## src/rtl/ustc_sparse_idx_gen.sv

```systemverilog
// Builds crossbar select indices that compact the nonzero lanes of a dense line into the low output lanes.
// Two registered stages at full throughput; a stalled output freezes stage 2 and stage 1 keeps one more beat.
module ustc_sparse_idx_gen #(
  parameter int N            = 8,
  parameter int DW_DATA      = 32,
  parameter int DW_IDX       = 4,
  parameter int NUM_PER_LINE = 1,
  parameter int DW_LINE      = DW_DATA * NUM_PER_LINE
) (
  input  logic                 clk,
  input  logic                 reset,
  input  logic                 in_valid,
  output logic                 in_ready,
  input  logic [N*DW_LINE-1:0] in_data,
  input  logic [N-1:0]         in_mask,
  input  logic                 in_last,
  output logic                 out_valid,
  input  logic                 out_ready,
  output logic [N*DW_LINE-1:0] out_data,
  output logic [N*DW_IDX-1:0]  out_idx,
  output logic [DW_IDX-1:0]    out_cnt,
  output logic                 out_last,
  output logic [15:0]          out_frame_nz
);

  logic                 s1_valid;
  logic [N*DW_LINE-1:0] s1_data;
  logic [N-1:0]         s1_mask;
  logic                 s1_last;
  logic [N*DW_IDX-1:0]  s1_pos;
  logic                 s1_adv;
  logic [15:0]          acc;

  logic [N*DW_IDX-1:0]  pos_nxt;
  logic [DW_IDX-1:0]    run;
  logic [N*DW_IDX-1:0]  idx_nxt;
  logic [DW_IDX-1:0]    cnt_nxt;
  logic [15:0]          acc_eff;
  logic [16:0]          sum;
  logic [15:0]          frame_nxt;

  assign s1_adv   = !out_valid || out_ready;
  assign in_ready = reset && (!s1_valid || s1_adv);

  // Exclusive prefix popcount: destination slot of each kept lane.
  always_comb begin
    pos_nxt = '0;
    run     = '0;
    for (int i = 0; i < N; i++) begin
      pos_nxt[i*DW_IDX +: DW_IDX] = run;
      run = run + DW_IDX'(in_mask[i]);
    end
  end

  always_comb begin
    idx_nxt = '0;
    for (int j = 0; j < N; j++) begin
      idx_nxt[j*DW_IDX +: DW_IDX] = DW_IDX'(N);
      for (int i = 0; i < N; i++) begin
        if (s1_mask[i] && s1_pos[i*DW_IDX +: DW_IDX] == DW_IDX'(j))
          idx_nxt[j*DW_IDX +: DW_IDX] = DW_IDX'(i);
      end
    end
  end

  assign cnt_nxt = s1_pos[(N-1)*DW_IDX +: DW_IDX] + DW_IDX'(s1_mask[N-1]);

  // A beat entering stage 2 in the same cycle the previous one leaves must see the post-transfer total.
  assign acc_eff   = (out_valid && out_ready) ? (out_last ? 16'd0 : out_frame_nz) : acc;
  assign sum       = {1'b0, acc_eff} + 17'(cnt_nxt);
  assign frame_nxt = sum[16] ? 16'hFFFF : sum[15:0];

  always_ff @(posedge clk or negedge reset) begin
    if (!reset) begin
      s1_valid <= 1'b0;
      s1_data  <= '0;
      s1_mask  <= '0;
      s1_last  <= 1'b0;
      s1_pos   <= '0;
    end else if (in_ready) begin
      s1_valid <= in_valid;
      if (in_valid) begin
        s1_data <= in_data;
        s1_mask <= in_mask;
        s1_last <= in_last;
        s1_pos  <= pos_nxt;
      end
    end
  end

  always_ff @(posedge clk or negedge reset) begin
    if (!reset) begin
      out_valid    <= 1'b0;
      out_data     <= '0;
      out_idx      <= '0;
      out_cnt      <= '0;
      out_last     <= 1'b0;
      out_frame_nz <= '0;
      acc          <= '0;
    end else begin
      if (s1_adv) begin
        out_valid <= s1_valid;
        if (s1_valid) begin
          out_data     <= s1_data;
          out_idx      <= idx_nxt;
          out_cnt      <= cnt_nxt;
          out_last     <= s1_last;
          out_frame_nz <= frame_nxt;
        end
      end
      if (out_valid && out_ready)
        acc <= out_last ? 16'd0 : out_frame_nz;
    end
  end

endmodule
```

## config.mk

```make
export PLATFORM = asap7
export DESIGN_NAME = ustc_sparse_idx_gen
export DESIGN_NICKNAME = d
export VERILOG_FILES = /design/src/rtl/ustc_sparse_idx_gen.sv
export SDC_FILE = /design/constraint.sdc
export NUM_CORES = 1
export LEC_CHECK = 0
export BUFFER_PORTS_ARGS = -buffer_cell BUFx4_ASAP7_75t_R
export CAP_MARGIN = 10
export CORE_UTILIZATION = 55
export CORNER = WC
export DETAILED_ROUTE_END_ITERATION = 7
export PLACE_DENSITY = 0.85
export SLEW_MARGIN = 20
export SYNTH_ARGS = -nofsm -noshare
export SYNTH_HDL_FRONTEND = slang
export SYNTH_SLANG_ARGS = --single-unit
```

## constraint.sdc

```tcl
# times in ps, capacitances in fF
create_clock -name clk -period 805 [get_ports clk]
set_input_delay 80.5 -clock clk [delete_from_list [all_inputs] [get_ports clk]]
set_output_delay 80.5 -clock clk [all_outputs]
set_load 2 [all_outputs]
```

==> metrics, run 1 <==
top-area cell type share of the netlist area=0.5970; Switch Pwr=0.7970 mW; sequential area share after synthesis=0.5970; Yosys top cell by area=DFFASRHQNx1; Clk pwr share=0.199; Detail Route Antenna Nets=0; top post-synthesis cells by area=DFFASRHQNx1 (60%), OA21x2 (7.6%), AO21x1 (6.7%); IO Count=580; number of max-cap violations=0; post-synthesis register bit count=608; clock-pin slew on the worst setup and hold paths=26 ps; first-pass GRT wire length=13550 um; Net Sw Frac=0.3229; top_reg_cell synth=DFFASRHQNx1; Iteration-0 DRC Markers=687; Clk Latency, worst-skew pair=130 ps; hpwl dp=between 6000 and 7000 um; Hold Vio Cnt, Final=0; ant diodes=0; crit path capture=s1_data[239]; crit share post-route=0.8137; First-pass DRT Iterations=6; crit-path leading delay family=simple AND/OR/NAND/NOR gates; max-slew violations=0; Worst Path Buf+Inv=2; Seq pwr share=0.418; all-layer global routing usage=0.1295; count of input and output buffers=~580; post-synthesis cell area=386.1 sq um; Gate power share=0.383; # setup viols final=0; GP Congestion=0.5765; list of most frequent post-synthesis cells=DFFASRHQNx1 (608), INVx1 (349), AO21x1 (294); Overflow after GRT=0; DIE HEIGHT=around 28 um; design area=506.1 sq um; r2r endpoint=s1_data[239]; Num CTS Buffers=34; VDD IR-drop max=roughly 3.3 mV; PD cells=4878 nW/um^2; WP depth=7; P_int=between 1.5 and 2 mW; fin nets=just over 4000; beginning of the critical path=out_valid; initial core utilization=0.5571; Crit Path Max Fanout=48; full die area=812.0 sq um; worst reg2reg path depth=7; setup tns final=0 ps; clk_skew=between 10 and 15 ps; TritonCTS clock tree=done; hold_sp=in_mask[2]; DR vias/cell=6.702; f_max=1527 MHz; status=complete, no violations; Die Wd=28.50 um; hold path depth=3; routed vias=27610; core area=693.0 sq um; largest net degree at the start of global routing=83; critical path's largest stage delay=130 ps; most frequent cell after synthesis=DFFASRHQNx1; Crit Reg-Reg Startpoint=out_valid; fill cell count=2868; number of global-route vias before repair=25510; worst-path cell chain=BUFx2, OR2x2, OA21x2, AND2x2, BUFx3, NOR2x1, AO21x1; Power Total=~2.5 mW; Async SR Flop Fraction=1.000; routed len/inst=2.153 um; startpoint types=register; clock tree buffer depth=3; H-tree depth=2; arrival time worst endpoint=771 ps; # clock sinks=608; drt total wl=just under 9000 um; R2R Setup Slk=approximately 150 ps; Worst Tran Pin Value=255.9 ps; area delta synth->final=31.07%; share of cells above drive strength 1=0.3395; Worst Setup End Kind=register; WS Path Type=register to register; Rel. slew slack=0.2004; average cell area after synthesis=0.1568 sq um; Yosys cell types=46; Syn. warnings=1; RSZ-0062 raised after global routing=no; post-layout min period=655.0 ps; HP Class=primary input to register; post-CTS sizing=0; post-synthesis cell count=2462; Slowest-stage cell, CP=BUFx3; area post-placement=472.9 sq um; Critical Path RT=~900 ps; root buf cell=BUFx8; num rows=97; leak pwr=4574 nW; DRC Markers=0
==> cells in the final DEF, fill, tap and decap left out, drive strengths merged, types with 5 or more instances in the layout <==
cell type,n
AND2,21
AND3,31
AND4,5
AO21,295
AO32,8
AOI21,14
AOI22,16
BUF,941
DFFASRHQN,608
INV,363
NAND2,291
NOR2,269
OA21,286
OA211,6
OA33,6
OAI21,15
OR2,6
OR3,23
OR4,22
TIEHI,608
XNOR2,11
XOR2,7
==> worst min-delay path by stage <==
| stage | endpoint | slack, ps |
|---|---|---|
| floorplan | acc[0] | 52 |
| global placement | acc[0] | 83 |
| detailed placement | out_data[217] | 83 |
| CTS | s1_mask[5] | 6 |
| global route | s1_mask[5] | 4 |
| finish | s1_mask[2] | 11 |
==> per-layer routing <==
layer / track usage / vias up / routed length, um
M1: - / 9932 / -
M2: 0.2850 / 14870 / 2566
M3: 0.2661 / 2356 / 4369
M4: 0.04984 / 444 / 1420
M5: 0.03981 / 2 / 510
M6: 0 / 2 / 0
M7: 0 / - / 3
==> state kept, by name, summed over array words and instances (netlist names) <==
register and count:
out_data 256, s1_data 256, out_idx 32, acc 16, out_frame_nz 16, s1_pos 16, s1_mask 8, out_cnt 4
out_last 1, out_valid 1, s1_last 1, s1_valid 1
==> tightest hold or removal path, delay by kind of cell <==
kind	cells	cell delay, ps
AOI/OAI and AO/OA	1	26
buffers and inverters	1	37
and+or+nand+nor	1	25
==> cells by family after synthesis <==
group                    share of synthesized area
AND/OR/NAND/NOR                             0.1553
AO/OA/AOI/OAI                               0.1684
flip-flops                                  0.5970
buffers and inverters                      0.06896
XOR/XNOR                                  0.007477
adder cells (fa/ha/maj)                   0.002794
other                                    0.0001133
==> power by group through the flow <==
| stage | Combinational [mW] | Sequential, mW | Clock, mW |
|---|---|---|---|
| after CTS | 0.943 | 1.03 | 0.492 |
| final | 0.946 | 1.03 | 0.490 |
| after global placement | 0.910 | 1.04 | 0 |
| after detailed placement | 0.920 | 1.04 | 0 |
| after floorplan | 0.585 | 1.02 | 0 |
| after global routing | 0.988 | 1.04 | 0.512 |
==> per-stage QoR <==
stage                     utilization  hold WS (ps)  cells  worst slack (ps)
after floorplan                     -         52.25   3069             181.9
after global placement         0.6824         82.77   3795             131.7
after detailed placement       0.6824         83.44   3795             119.6
after CTS                      0.7290         6.046   4115             159.3
after global routing           0.7303         4.222   4119             135.1
final                          0.7303         11.44   4119             150.0
==> area by class of cell <==
| type | instances | area [sq um] | area share |
|---|---|---|---|
| well taps | 243 | 7.086 | 0.01400 |
| flip-flops and latches | 608 | 230.5 | 0.4554 |
| clock buffers | 50 | 12.39 | 0.02449 |
| repair buffers | 891 | 84.07 | 0.1661 |
| tie cells | 608 | 26.59 | 0.05255 |
| clock inverters | 10 | 0.8894 | 0.001757 |
| multi-input cells | 1356 | 129.0 | 0.2549 |
| inverters | 353 | 15.54 | 0.03071 |
==> repair_timing <==
action / 4_1_cts / 5_1_grt
setup buffers: 0 / 0
hold buffers: 260 / 0
hold endpoints to repair: 277 / 0
(Power assumes the default switching activity.)
==> run 2, diff against run 1 <==
==> constraint.sdc (replaced) <==
# times in ps, capacitances in fF
create_clock -name clk -period 626 [get_ports clk]
set_input_delay 62.6 -clock clk [delete_from_list [all_inputs] [get_ports clk]]
set_output_delay 62.6 -clock clk [all_outputs]
set_load 2 [all_outputs]
==> run 2 against run 1 <==
  * Die area unchanged
  * Clock skew up 0.60 ps
  * Fmax up 7.6%
  * Sequential cell count unchanged
  * Critical path depth up 4
  * First-iteration DRC count up 51%
  * Utilization up 3.1 points
  * Non-clock buffer count up 285
  * Power up 31%
  * Global-route usage up 1.2 points
  * Worst hold slack worse by 0.97 ps
  * Critical endpoint is now out_frame_nz[13]
==> metrics, run 2 (synthesis results as in run 1) <==
crit-path leading delay family=simple AND/OR/NAND/NOR gates; Clk Latency, worst-skew pair=132 ps (about the same); # clock sinks=608 (unchanged); Finished Core Util=0.7617 (+0.03141); Hold Vio Cnt, Final=0 (unchanged); R2R Setup Slk=17 ps (-133 ps); DRC Markers=0 (unchanged); PD cells=6139 nW/um^2 (+26%); largest net degree at the start of global routing=87 (+4.8%); full die area=812.0 sq um (unchanged); Gate power share=0.390 (+0.007); commonest cells after routing, fill and taps aside=DFFASRHQNx1 (608), TIEHIx1 (608), BUFx4 (578); DP Cell Count=3812 (+0.45%); Net Sw Frac=0.3263 (+0.003466); TritonCTS clock tree=done; Critical Path RT=717 ps (-203 ps); DR vias/cell=6.757 (+0.81%); Die Wd=28.50 um (unchanged); hold_ws=10.47 ps (-0.9674 ps); area post-placement=474.5 sq um (+0.33%); VDD IR-drop max=4.220 mV (+27%); worst-path cell chain=INVx3, NAND2x1, OR3x1, OAI21x1, AND2x2, FAx1, FAx1, MAJx2, AND5x1, XNOR2x2, AOI22x1; f_max=1643 MHz (+7.6%); initial core utilization=0.5571 (unchanged); Num CTS Buffers=34 (unchanged); max-slew violations=0 (unchanged); GP Congestion=0.5871 (+1.8%); IO Count=580 (unchanged); Crit path top cell by count=FAx1; non-filler instance count after layout=4404 (+6.9%); Crit Path Max Fanout=6 (-88%); post-layout min period=608.7 ps (-46.31 ps); Detail Route Antenna Nets=0 (unchanged); leak pwr=4874 nW (+6.6%); area delta synth->final=36.71%; fin nets=4411 (+6.9%); Overflow after GRT=0 (unchanged); arrival time worst endpoint=700 ps (-71 ps); fill cell count=2557 (-11%); First-pass DRT Iterations=4 (-2); Seq pwr share=0.410 (-0.008); H-tree depth=2 (unchanged); clk_skew=12.45 ps (+0.6017 ps); status=complete, no violations; share of cells above drive strength 1=0.3848 (+0.04524); Rel. slew slack=0.2887 (+0.08831); HP Class=primary input to register; clock-pin slew on the worst setup and hold paths=24 ps (-3 ps); core area=693.0 sq um (unchanged); drt total wl=9765 um (+10%); Worst Path Buf+Inv=1 (-1); P_int=2.178 mW (+31%); design area=527.8 sq um (+4.3%); Largest regs=out_data (256), s1_data (256), out_idx (32); all-layer global routing usage=0.1420 (+0.01250); Iteration-0 DRC Markers=1037 (+51%); DIE HEIGHT=28.50 um (unchanged); critical path's largest stage delay=104 ps (-26 ps); number of global-route vias before repair=27430 (+7.5%); # setup viols final=0 (unchanged); routed len/inst=2.217 um (+3.0%); Switch Pwr=1.057 mW (+33%); clock tree buffer depth=3 (unchanged); count of input and output buffers=579 (unchanged); routed vias=29760 (+7.8%); crit share post-route=0.9724 (+0.1587); hpwl dp=6384 um (+0.62%); startpoint types=register; number of max-cap violations=0 (unchanged); Clk pwr share=0.200 (about the same); Worst Tran Pin Value=227.6 ps (-28.26 ps); root buf cell=BUFx8; Power Total=3.241 mW (+31%); Worst Setup End Kind=register; first-pass GRT wire length=14830 um (+9.4%); ant diodes=0 (unchanged); num rows=97 (unchanged); WS Path Type=register to register; Slowest-stage cell, CP=DFFASRHQNx1
-- run 2: changes by cell type in the layout (fill, tap and decap cells not counted), sizes merged --
cell / delta
INV: +1
OA21: +1
BUF: +283
-- run 2: per-layer routing --
layer,share of wire,track usage,wire length (um),vias to the layer above
M5,0.053,0.04150,516,0
M7,0,0,0,-
M3,0.51,0.2989,4953,2816
M2,0.28,0.3043,2709,15970
M6,0,0,0,0
M4,0.16,0.05586,1585,471
M1,-,-,-,10500
-- run 2: path summary, 6_finish.rpt --
check / from / to / cells after the start
max: out_valid / out_frame_nz[13] / 11
min in group asynchronous: reset / out_data[235] / 4
min: in_mask[0] / s1_mask[0] / 3
min reg2reg: acc[0] / acc[0] / 1
max reg2reg: out_valid / out_frame_nz[13] / 11
max in group asynchronous: reset / out_data[51] / 7
-- run 2: tightest hold or removal path, stage by stage --
cell	delay, ps
BUFx4	36
BUFx2	33
AO21x1	32
-- run 2: cell type report --
class	instances	area, sq um	area share
tie cells	608	26.59	0.05038
inverters	353	15.54	0.02945
clock inverters	11	0.9185	0.001740
multi-input cells	1357	129.1	0.2446
repair buffers	1176	105.4	0.1996
flip-flops and latches	608	230.5	0.4367
clock buffers	48	12.74	0.02414
well taps	243	7.086	0.01342
-- run 2: through the flow --
step	setup slack [ps]	TNS, ps
global placement	-18.04	-35.85
finish	17.29	0
floorplan	2.926	0
global route	-0.1079	-0.1079
detailed placement	-24.92	-55.85
CTS	6.918	0
-- run 2: timing repair --
| item | 4_1_cts | 5_1_grt |
|---|---|---|
| hold buffers | 522 | 2 |
| setup buffers | 0 | 4 |
| gates cloned | 1 | 0 |
| endpoints found under the hold margin | 299 | 20 |
| pin swaps | 1 | 1 |
| endpoints found under the setup margin | 8 | 14 |
| resized for setup | 0 | 0 |
-- run 2: power groups by stage --
stage | Clock, mW | Combinational [mW] | Sequential (mW)
after CTS | 0.647 | 1.24 | 1.32
after floorplan | 0 | 0.751 | 1.32
final | 0.648 | 1.26 | 1.33
after global placement | 0 | 1.18 | 1.33
after detailed placement | 0 | 1.19 | 1.34
after global routing | 0.673 | 1.31 | 1.34
